==> src/rtl/sap_1_microprogram_sequencer.sv <==
// SAP-1 microprogram sequencer: walks the control-ROM address through the shared fetch
// routine, jumps to the mapped execute routine, and drives the one-hot T-state ring.
module sap_1_microprogram_sequencer #(
  parameter int                    ADDR_WIDTH  = 8,
  parameter logic [ADDR_WIDTH-1:0] FETCH_START = 8'h00,
  parameter int                    FETCH_LEN   = 3,
  parameter int                    MAX_TSTATES = 6
) (
  input  logic                   Clk,
  input  logic                   Reset_n,
  input  logic                   En,
  input  logic [ADDR_WIDTH-1:0]  map_addr,
  input  logic                   map_valid,
  input  logic                   uend,
  input  logic                   uhalt,
  output logic [ADDR_WIDTH-1:0]  uaddr,
  output logic [MAX_TSTATES-1:0] t_state,
  output logic [1:0]             phase,
  output logic                   halted,
  output logic                   illegal
);

  typedef enum logic [1:0] {
    S_FETCH = 2'b00,
    S_EXEC  = 2'b01,
    S_HALT  = 2'b10
  } state_t;

  localparam logic [MAX_TSTATES-1:0] T1 = MAX_TSTATES'(1);

  state_t                 r_state,   w_state_nxt;
  logic [ADDR_WIDTH-1:0]  r_uaddr,   w_uaddr_nxt;
  logic [MAX_TSTATES-1:0] r_tstate,  w_tstate_nxt;
  logic                   r_illegal, w_illegal_nxt;

  logic [MAX_TSTATES-1:0] w_tstate_rot;
  logic                   w_fetch_last;
  logic                   w_ring_last;

  assign w_tstate_rot = {r_tstate[MAX_TSTATES-2:0], r_tstate[MAX_TSTATES-1]};
  assign w_fetch_last = r_tstate[FETCH_LEN-1];
  assign w_ring_last  = r_tstate[MAX_TSTATES-1];

  always_ff @(posedge Clk) begin
    if (!Reset_n) begin
      r_state   <= S_FETCH;
      r_uaddr   <= FETCH_START;
      r_tstate  <= T1;
      r_illegal <= 1'b0;
    end else begin
      r_state   <= w_state_nxt;
      r_uaddr   <= w_uaddr_nxt;
      r_tstate  <= w_tstate_nxt;
      r_illegal <= w_illegal_nxt;
    end
  end

  // Each branch either loads map_addr, increments, or restarts fetch -- never two at once.
  always_comb begin
    w_state_nxt   = r_state;
    w_uaddr_nxt   = r_uaddr;
    w_tstate_nxt  = r_tstate;
    w_illegal_nxt = 1'b0;
    if (En) begin
      case (r_state)
        S_FETCH: begin
          if (!w_fetch_last) begin
            w_uaddr_nxt  = r_uaddr + ADDR_WIDTH'(1);
            w_tstate_nxt = w_tstate_rot;
          end else if (map_valid) begin
            w_uaddr_nxt  = map_addr;
            w_tstate_nxt = w_tstate_rot;
            w_state_nxt  = S_EXEC;
          end else begin
            w_illegal_nxt = 1'b1;
            w_uaddr_nxt   = FETCH_START;
            w_tstate_nxt  = T1;
          end
        end
        S_EXEC: begin
          if (uhalt) begin
            w_state_nxt = S_HALT;
          end else if (uend || w_ring_last) begin
            w_uaddr_nxt  = FETCH_START;
            w_tstate_nxt = T1;
            w_state_nxt  = S_FETCH;
          end else begin
            w_uaddr_nxt  = r_uaddr + ADDR_WIDTH'(1);
            w_tstate_nxt = w_tstate_rot;
          end
        end
        default: begin
          w_state_nxt = r_state;
        end
      endcase
    end
  end

  assign uaddr   = r_uaddr;
  assign t_state = r_tstate;
  assign phase   = r_state;
  assign halted  = (r_state == S_HALT);
  assign illegal = r_illegal;

endmodule

==> config.mk <==
export PLATFORM = asap7
export DESIGN_NAME = sap_1_microprogram_sequencer
export DESIGN_NICKNAME = d
export VERILOG_FILES = /design/src/rtl/sap_1_microprogram_sequencer.sv
export SDC_FILE = /design/constraint.sdc
export NUM_CORES = 1
export LEC_CHECK = 0
export BUFFER_PORTS_ARGS = -buffer_cell BUFx2_ASAP7_75t_R
export CORE_MARGIN = 1.2
export CORE_UTILIZATION = 46
export CORNER = TC
export CTS_CLUSTER_SIZE = 20
export DETAILED_ROUTE_END_ITERATION = 10
export GPL_TIMING_DRIVEN = 1
export PLACE_DENSITY = 0.76
export SYNTH_ARGS = -nofsm -noshare
export SYNTH_HDL_FRONTEND = slang
export SYNTH_SLANG_ARGS = --single-unit
==> constraint.sdc <==
# times in ps, capacitances in fF
create_clock -name Clk -period 260 [get_ports Clk]
set_clock_uncertainty 20 [all_clocks]
set_input_delay 13 -clock Clk [delete_from_list [all_inputs] [get_ports Clk]]
set_output_delay 13 -clock Clk [all_outputs]
set_load 5 [all_outputs]
# Word level (Yosys, flattened, before mapping)
# Index checks and enable logic that the tools add are counted.
# Widths: inputs -> output; s select.
[word_totals] ff_bits=17 latchBits=0 ramBits=0 mem_bits_ro=0 n_memories=0
[op_classes] n_addsub=1 n_mul=0 div=0 magnitude_cmp=0 eq_ne=6 shifts=0 muxes=16 bitwise=0 n_reduce_logical=6
[ops] op="$mux 8" count=4
[ops] op="$mux 6" count=4
[ops] op="$pmux 8 s2" count=1
[ops] op="$pmux 6 s2" count=1
[ops] op="$add 8x1->8 const B" count=1
[ops] op="$mux 2" count=4
[ops] op="$ne 2x2->1 const B" count=3
[ops] op="$reduce_and 5->1" count=1
[ops] op="$pmux 2 s2" count=1
[ops] op="$reduce_and 4->1" count=1
[ops] op="$ne 3x3->1 const B" count=1
[ops] op="$reduce_and 3->1" count=1
[ops] op="$eq 2x1->1 const B" count=1
[ops] op="$eq 2x2->1 const B" count=1
[ops] op="$logic_not 2->1" count=1
[ops] op="$reduce_bool 2->1" count=1
[ops] op="$logic_or 1x1->1" count=1
[ops] op="$mux 1" count=1

# Depth between registers and ports, before layout
# Gate-level depths: netlist of run 1.
[depth] ltp_word=4 depth_mapped=6 depth_no_buf=5

# Worst setup path before layout of run 1
# Ideal clock, no wire load.
[synth_path] kind="register to register" from="register r_state[0] (netlist: phase[0])" to="register r_uaddr[5] (netlist: uaddr[5])" t_arrival_ps=238.0 required_time_ps=219.5 slack_ps=-18.5 stages_incl_launch_ff=7 n_path_buf=1 synth_period_minus_slack_ps=278.5 cell_sequence="DFFHQNx1 > INVx2 > AND4x1 > OR2x2 > BUFx3 > AO32x1 > AO32x1"
[synth_via] elab_chain_len=3
[synth_lines] item="start, declared" line="31" source="state_t r_state, w_state_nxt;"
[synth_lines] item="start signal, assigned" line="51" source="r_state <= w_state_nxt;"
[synth_lines] item="$eq 2x1->1 / $logic_not 2->1 (equally long branches)" line="65" source="case (r_state)"
[synth_lines] item="$ne 2x2->1 (no line) / $reduce_bool 2->1 (equally long branches)"
[synth_lines] item="$reduce_and 3->1 (no line)"
[synth_lines] item="end signal, assigned" line="52" source="r_uaddr <= w_uaddr_nxt;"
[synth_lines] item="end, declared" line="32" source="logic [ADDR_WIDTH-1:0] r_uaddr, w_uaddr_nxt;"
# Several ways; a longest one is shown, not always the timed one.
# A chain may end at the register's enable or synchronous reset.

# Worst setup path in the final report of run 1
[layout_path] from="register r_uaddr[0] (netlist: uaddr[0])" to="register r_uaddr[7] (netlist: uaddr[7])"
[layout_via] elab_chain_len=4
[layout_lines] item="$add 8x1->8 (*)" line="68, 88"
[layout_lines] item="$mux 8" line="83" source="end else if (uend || w_ring_last) begin"
[layout_lines] item="$mux 8" line="81" source="if (uhalt) begin"
[layout_lines] item="$pmux 8 s2 (*)" line="65"
# Every way passes the cells marked *; elsewhere a longest branch is shown, timed or not. The select of a mux whose other input is x is not followed.

==> results of run 1 <==
-- path summary, 6_finish.rpt --
| path | startpoint | end | cells past startpoint |
|---|---|---|---|
| worst max-delay path | uaddr[0] | uaddr[7] | 5 |
| worst max register to register | uaddr[0] | uaddr[7] | 5 |
| worst min-delay path | map_addr[2] | uaddr[2] | 4 |
| worst min register to register | t_state[0] | t_state[0] | 2 |
-- routing by layer --
metal	track usage, %	vias to the layer above	wire, um
M1	-	524	-
M2	14.5	651	113
M3	12.8	98	150
M4	2.36	27	35
M5	3.13	0	23
M6	0	0	0
M7	0	-	0
-- critical path, delay by kind of cell (launching register included) --
kind | cells | cell delay (ps)
DFF | 1 | 58
AOI/OAI and AO/OA | 2 | 61
and+or+nand+nor | 3 | 113
-- state kept, by name (all words and copies together) (netlist names) --
| signal | flops |
|---|---|
| uaddr | 8 |
| phase | 2 |
| t_state | 6 |
| illegal | 1 |
-- repair_timing --
action | in CTS | in global routing
endpoints found under the hold margin | 16 | 0
hold buffers | 20 | 0
setup endpoints to repair | 0 | 1
resized for setup | 0 | 1
-- final cells by class --
class	count	area, um^2
clock buffer	4	0.292
fill	151	8.27
tap	38	1.11
inverter	21	0.948
multi-input combinational	72	7.16
sequential	17	4.96
timing repair buffer	59	4.42
-- stage by stage --
stage	cells	setup WS [ps]	total power [W]	setup TNS, ps	hold WS, ps
5_1_grt	211	1.43	0.000159	0	0.340
4_1_cts	211	4.93	0.000155	0	0.381
3_5_place_dp	187	5.69	0.000113	0	24.0
2_1_floorplan	113	-13.7	0.000104	-48.1	3.66
3_3_place_gp	187	12.4	0.000113	0	24.1
6_report	211	5.57	0.000155	0	0.353
-- where the power goes --
group	internal [W]	leakage [nW]	switching, W
sequential	0.0000796	3.75	0.00000122
combinational	0.0000162	14.8	0.0000174
clock	0.0000157	0.273	0.0000244
total	0.000112	18.8	0.0000430
-- cell usage in the layout (no fill, tap or decap), types with 3 or more instances in the layout --
| master | synthesis | final |
|---|---|---|
| AND2x2 | 10 | 10 |
| AND3x1 | 7 | 7 |
| AO21x1 | 10 | 9 |
| AO32x1 | 12 | 12 |
| BUFx2 | 2 | 55 |
| BUFx3 | 1 | 8 |
| DFFHQNx1 | 17 | 17 |
| INVx1 | 20 | 20 |
| NOR2x1 | 4 | 4 |
| OA211x2 | 3 | 3 |
| OA21x2 | 10 | 10 |
| OR2x2 | 4 | 4 |
| OR4x1 | 3 | 3 |
-- cells by family (layout without fill, tap and decap cells) --
logic type	count (synthesis)	after routing	synth area share (%)
and+or+nand+nor	33	33	22.4
AOI/OAI and AO/OA	39	39	31.4
buffers and inverters	24	84	8.79
DFF	17	17	37.4
==> summary.md, run 1 <==
| Metric | Value |
|---|---|
| Status | `finished clean` |
| Port buffer count | `31` |
| Syn_area_per_cell | `approximately 0.12 um^2` |
| Unique masters post-synth | `21` |
| Most frequent cell after synthesis | `INVx1` |
| Htree depth | `1` |
| Drt first pass iters | `3` |
| Routed Antenna Nets | `0` |
| Core area | `around 27 um^2` |
| Die height | `7.77 um` |
| Synth Flop Type | `DFFHQNx1` |
| Yosys reg bits | `17` |
| Final nets | `188` |
| Synth top area share | `roughly 37%` |
| Vias per cell | `6.16` |
| Vias | `1300` |
| Synthesized area | `13.3 um^2` |
| Final wirelength | `324 um` |
| Total GRT Usage | `under 10%` |
| Power per cell area | `approximately 8200 nW/um^2` |
| CTS max path bufs | `2` |
| Vias in the first global route | `about 1200` |
| Largest cells by area after synthesis | `DFFHQNx1 37%, AO32x1 11%, OA21x2 7.7%` |
| # DRC | `0` |
| CP startpoint kind | `register` |
| Part of the cycle the worst path needs | `around 98%` |
| Max-slew violations | `0` |
| Worst Path Arrival | `between 200 and 300 ps` |
| Share of cells above drive strength 1 | `~53%` |
| Area post-placement | `17.1 um^2` |
| Routed len/inst | `1.54 um` |
| Clock root cell | `BUFx2` |
| Worst-path clk slew | `30 ps` |
| Fmax | `3930 MHz` |
| WP data required | `~280 ps` |
| Starting Density | `48.9%` |
| Initial DRC Count | `56` |
| RSZ-0062 raised after global routing | `false` |
| Sinks on Clock Net | `17` |
| Largest net degree at the start of global routing | `19` |
| MaxCap Viol Count | `0` |
| Clock buffer count from CTS | `3` |
| CP peak stage delay | `58 ps` |
| Sequential area share after synthesis | `37.4%` |
| Core Util, Final | `69.5%` |
| Final Setup Violations | `0` |
| Clock Latency Late Sink | `44 ps` |
| Synthesized Nets | `127` |
| Pleak | `18.8 nW` |
| CTS tree | `built` |
| Setup crit end kind | `register` |
| Setup bufs post-CTS | `0` |
| Overflow after GRT | `0` |
| Top cells by count, synth | `20 x INVx1, 17 x DFFHQNx1, 12 x AO32x1` |
| Worst path most repeated cell | `OR4x1` |
| Max FO, Critical Path | `2` |
| Area Growth Syn to Fin | `42.3%` |
| Slew @ Worst Pin | `roughly 77 ps` |
| CP cell instances | `OR4x1 > OR4x1 > OR2x2 > AO221x1 > OA211x2` |
| Fin. Hold Viols | `0` |
| Ys Warns | `1` |
| Die footprint | `a little over 60 um^2` |
| R2r setup slk | `6 ps` |
| Post-synthesis cell count | `113` |
| WS Path Type | `register to register` |
| Design area | `18.9 um^2` |
| Final antenna diode count | `0` |
| I/O Pins | `32` |
| Post-DP HPWL | `about 230 um` |
| Slowest stage cell, crit path | `DFFHQNx1` |
| Routability cong. | `0.475` |
| Fin crit period | `254 ps` |
| Die Width | `7.77 um` |
| Maximum vdd drop | `5.08 mV` |
| First-pass GRT wire length | `520 um` |
| Hold crit path type | `input port to register` |
| Std cell rows | `19` |
| Cell taking the most area after synthesis | `DFFHQNx1` |
| Async set-reset flop share out of synthesis | `0%` |
| Worst slew margin | `75.9%` |
Power figures use the tool's default switching activity.
==> inputs of run 2 (changes only) <==
CORE_UTILIZATION = 55   (was 46)
PLACE_DENSITY = 0.85   (was 0.76)
clock period = 328 ps   (was 260 ps; I/O delays follow)
==> summary.md, run 2 (same netlist as run 1, synthesis figures left out) <==
| Metric | Value |
|---|---|
| Status | `finished clean` |
| Starting Density | `59.5%` |
| Setup crit end kind | `register` |
| Routed len/inst | `1.63 um` |
| Power per cell area | `6810 nW/um^2` |
| Resized Gates After CTS | `0` |
| WP data required | `351 ps` |
| Worst slew margin | `69.5%` |
| Clock buffer count from CTS | `3` |
| Largest net degree at the start of global routing | `19` |
| Max FO, Critical Path | `6` |
| Vias per cell | `6.50` |
| Worst R2R Start | `uaddr[1]` |
| MaxCap Viol Count | `0` |
| Std cell rows | `17` |
| Commonest non-fill, non-tap cell in the layout | `BUFx2` |
| Total GRT Usage | `7.63%` |
| Slew @ Worst Pin | `97.5 ps` |
| Worst Path Arrival | `310 ps` |
| Pleak | `17.0 nW` |
| I/O Pins | `32` |
| Routed Antenna Nets | `0` |
| CTS tree | `built` |
| Final Setup Violations | `0` |
| Worst path bufs/invs | `0` |
| Worst path most repeated cell | `OR4x1` |
| Final nets | `176` |
| Share of cells above drive strength 1 | `49.1%` |
| Routability cong. | `0.531` |
| Die Width | `between 7 and 8 um` |
| Setup crit start | `uaddr[1]` |
| Die footprint | `between 50 and 60 um^2` |
| Area of the multi-input gates | `about 7.1 um^2` |
| Die height | `7.31 um` |
| Slowest stage cell, crit path | `DFFHQNx1` |
| Final antenna diode count | `0` |
| Initial DRC Count | `82` |
| Part of the cycle the worst path needs | `approximately 90%` |
| Fillers | `between 100 and 150` |
| Largest register FFs | `8` |
| Clock root cell | `BUFx2` |
| Vias in the first global route | `1180` |
| Worst-path clk slew | `30 ps` |
| Setup TNS | `0 ps` |
| First-pass GRT wire length | `509 um` |
| Hold wc startpoint | `map_addr[1]` |
| Htree depth | `1` |
| Core area | `22.3 um^2` |
| RSZ-0062 raised after global routing | `false` |
| CTS max path bufs | `2` |
| CP startpoint kind | `register` |
| Clock Latency Late Sink | `45 ps` |
| CP delay by family, top | `simple AND/OR/NAND/NOR gates` |
| Max-slew violations | `0` |
| Post-DP HPWL | `226 um` |
| Overflow after GRT | `0` |
| CP cell instances | `OR4x1 > OR4x1 > OR2x2 > AO221x1 > OA211x2` |
| Core Util, Final | `between 70% and 80%` |
| CP peak stage delay | `72 ps` |
| Fin. Hold Viols | `0` |
| Area Growth Syn to Fin | `33.8%` |
| Sequential cell area | `4.96 um^2` |
| Fin crit period | `~290 ps` |
| Fmax | `3480 MHz` |
| Drt first pass iters | `4` |
| Commonest non-fill, non-tap cells in the layout | `50 x BUFx2, 20 x INVx1, 17 x DFFHQNx1` |
| Final wirelength | `318 um` |
| Port buffer count | `31` |
| WS Path Type | `register to register` |
| Maximum vdd drop | `roughly 2.9 mV` |
| Sinks on Clock Net | `17` |
| Vias | `about 1300` |
| # DRC | `0` |
| Hold crit path type | `input port to register` |
-- run 2: area by class of cell --
type	instances	share of cell area, %
clock buffer	4	1.64
inverter	21	5.25
multi-input combinational	72	40.2
sequential	17	27.9
tap	34	5.58
timing repair buffer	47	19.4
-- run 2: metal layers --
layer	track usage (%)	vias to the layer above	wire length [um]
M7	0	-	0
M1	-	500	-
M3	15.5	104	159
M2	15.3	640	107
M5	3.33	0	15
M4	3.08	23	36
M6	0	0	0
-- run 2: tightest hold or removal path, stage by stage --
cell and delay [ps]:
BUFx2 15, BUFx2 17, AO32x1 17, AO32x1 19
-- run 2: per-stage QoR --
stage	setup WS, ps	power [W]	area (um^2)	hold slack [ps]	std cells
2_1_floorplan	49.5	0.0000821	13.3	7.06	113
3_3_place_gp	52.1	0.0000885	16.4	28.0	176
3_5_place_dp	47.8	0.0000888	16.4	27.7	176
4_1_cts	43.6	0.000120	17.8	0.428	195
5_1_grt	34.5	0.000123	17.8	1.34	195
6_report	41.0	0.000121	17.8	2.16	195
-- run 2: path summary, 6_finish.rpt --
path	to	slack, ps	depth (start not counted)
hold / removal	uaddr[1]	2	4
setup reg to reg	uaddr[7]	41	5
setup / recovery	uaddr[7]	41	5
hold reg to reg	t_state[0]	47	2
-- run 2: timing repair --
action,CTS,global route
hold buffers,15,0
setup buffers,0,0
hold endpoints to repair,16,0
-- run 2: where the power goes --
group          leakage [nW]  switching [W]  internal, W
combinational          13.0      0.0000130    0.0000114
sequential             3.75     0.00000141    0.0000631
clock                 0.273      0.0000195    0.0000125
total                  17.0      0.0000338    0.0000870
==> inputs of run 3 (changes only) <==
ABC_AREA = 1   (was not set)
CORE_UTILIZATION = 59   (was 55)
CTS_BUF_LIST = BUFx8_ASAP7_75t_R   (was not set)
PLACE_DENSITY = 0.88   (was 0.85)
==> summary.md, run 3 <==
| Metric | Value |
|---|---|
| Vias per cell | `5.82` |
| Commonest non-fill, non-tap cell in the layout | `BUFx2` |
| Sequential area share after synthesis | `30.8%` |
| Worst Hold Depth | `4` |
| Routed len/inst | `between 1 and 1.5 um` |
| First-pass GRT wire length | `565 um` |
| Cell taking the most area after synthesis | `DFFHQNx1` |
| Fin crit period | `287 ps` |
| Maximum vdd drop | `5.60 mV` |
| Ys Warns | `1` |
| Seq pwr share | `between 40% and 50%` |
| CP startpoint kind | `register` |
| Worst Path Arrival | `300 ps` |
| Pleak | `18.1 nW` |
| CP cell instances | `INVx6 > NAND2x2 > OAI21x1 > BUFx3 > AO21x1 > OA21x2` |
| Commonest non-fill, non-tap cells in the layout | `49 x BUFx2, 19 x INVx1, 19 x NAND2x1` |
| Internal power | `0.000117 W` |
| Clock buffer count from CTS | `3` |
| Synth top area share | `30.8%` |
| Final wirelength | `334 um` |
| Sinks on Clock Net | `17` |
| Syn_area_per_cell | `0.117 um^2` |
| WS Path Type | `register to register` |
| Part of the cycle the worst path needs | `87.5%` |
| Slowest stage cell, crit path | `DFFHQNx1` |
| Placed cell count | `203` |
| Clk pwr share | `31.3%` |
| Std cell rows | `18` |
| Fmax | `between 3000 and 4000 MHz` |
| Synthesized Nets | `152` |
| Starting Density | `64.6%` |
| Setup TNS | `0 ps` |
| Share of cells above drive strength 1 | `about two fifths` |
| CTS max path bufs | `2` |
| WP data required | `341 ps` |
| Total GRT Usage | `under 10%` |
| Port buffer count | `31` |
| MaxCap Viol Count | `0` |
| Max FO, Critical Path | `13` |
| Async set-reset flop share out of synthesis | `0%` |
| Htree depth | `1` |
| Fin. Hold Viols | `0` |
| CP peak stage delay | `82 ps` |
| I/O Pins | `32` |
| Area Growth Syn to Fin | `30.6%` |
| Clock Latency Late Sink | `44 ps` |
| Crit. path cell count | `6` |
| Worst path bufs/invs | `2` |
| Drt first pass iters | `2` |
| Status | `finished clean` |
| Net Sw Frac | `31.3%` |
| Largest cells by area after synthesis | `DFFHQNx1 31%, AOI21x1 13%, NAND2x1 10%` |
| Largest net degree at the start of global routing | `15` |
| Die footprint | `58.1 um^2` |
| Max-slew violations | `0` |
| Clock root cell | `BUFx8` |
| Unique masters post-synth | `21` |
| Core area | `24.9 um^2` |
| Die height | `7.63 um` |
| Non-Filler Instances | `between 200 and 250` |
| Synth Flop Type | `DFFHQNx1` |
| Switching pwr | `0.0000535 W` |
| Worst slew margin | `65.3%` |
| Combinational power share | `27.9%` |
| Die Width | `7.63 um` |
| Overflow after GRT | `0` |
| Post-DP HPWL | `251 um` |
| Routability cong. | `0.530` |
| Initial DRC Count | `9` |
| RSZ-0062 raised after global routing | `false` |
| Worst-path clk slew | `approximately 15 ps` |
| Final nets | `204` |
| Hold crit path type | `input port to register` |
| Post-synthesis cell count | `138` |
| Largest register FFs | `8` |
| Synthesized area | `16.1 um^2` |
| Setup crit end kind | `register` |
| Resized Gates After CTS | `0` |
| R2R cell count | `6` |
| Vias | `1310` |
| Yosys reg bits | `17` |
| Fillers | `124` |
| # DRC | `0` |
| Vias in the first global route | `1300` |
| Top cells by count, synth | `19 x INVx1, 19 x NAND2x1, 18 x AOI21x1` |
| Final Setup Violations | `0` |
| Slew @ Worst Pin | `111 ps` |
| CTS tree | `built` |
| CP delay by family, top | `compound AO/OA/AOI/OAI gates` |
| Routed Antenna Nets | `0` |
| Power per cell area | `between 8000 and 9000 nW/um^2` |
| Final antenna diode count | `0` |
-- run 3: cell types whose count changed in the layout (fill, tap and decap cells not counted), moves of 7 or more --
cell	change
AND3x1	-7
AO32x1	-12
AOI21x1	+17
NAND2x1	+18
NOR2x1	+10
OA21x2	-7
OAI21x1	+7
-- run 3: layer usage --
metal	global-route usage, %	wire [um]	vias to the layer above
M1	-	-	540
M2	15.5	122	660
M7	0	0	-
M3	15.1	161	90
M4	2.19	32	20
M6	0	0	0
M5	2.68	17	0
-- run 3: logic make-up (layout without fill, tap and decap cells) --
logic type / count (synthesis) / in the layout / synth area share [%]
AO/OA/AOI/OAI: 44 / 44 / 29.0
buffers and inverters: 28 / 79 / 10.5
flip-flops: 17 / 17 / 30.8
AND/OR/NAND/NOR: 49 / 49 / 29.7
-- run 3: cell type report --
class                      instances  area, um^2  area share, %
inverter                          25        1.33           6.31
sequential                        17        4.96           23.6
clock inverter                     1      0.0583          0.277
multi-input combinational         93        9.46           45.0
clock buffer                       3       0.525           2.49
tap                               36        1.05           4.99
timing repair buffer              50        3.66           17.4
-- run 3: path summary, 6_finish.rpt --
check / from / to / slack (ps)
setup / recovery: phase[0] / uaddr[0] / 41
hold / removal: Reset_n / t_state[0] / 2
setup reg to reg: phase[0] / uaddr[0] / 41
hold reg to reg: t_state[1] / t_state[1] / 48
-- run 3: repair_timing --
action,4_1_cts,5_1_grt
setup buffers,0,0
endpoints found under the setup margin,0,0
hold endpoints to repair,10,0
hold buffers,18,0
-- run 3: through the flow --
step	worst slack, ps	hold slack (ps)	instance area (um^2)	total power, W	util [%]
4_1_cts	45.9	1.35	21.0	0.000171	84.4
2_1_floorplan	43.3	-7.52	16.1	0.000106	-
3_5_place_dp	42.9	16.8	19.1	0.000115	76.8
5_1_grt	33.9	2.95	21.0	0.000175	84.4
6_report	40.9	2.21	21.0	0.000171	84.4
3_3_place_gp	48.7	16.2	19.1	0.000115	76.8
-- run 3: worst register-to-register path: stages, from the launching register on --
cell      delay, ps
DFFHQNx1         82
INVx6            21
NAND2x2          20
OAI21x1          44
BUFx3            44
AO21x1           25
OA21x2           21
-- run 3: power groups by stage --
stage / Combinational (W) / Sequential (W) / Clock [W]
6_report: 0.0000477 / 0.0000696 / 0.0000535
3_5_place_dp: 0.0000440 / 0.0000714 / 0
2_1_floorplan: 0.0000349 / 0.0000710 / 0
4_1_cts: 0.0000476 / 0.0000696 / 0.0000537
5_1_grt: 0.0000498 / 0.0000698 / 0.0000557
3_3_place_gp: 0.0000436 / 0.0000713 / 0
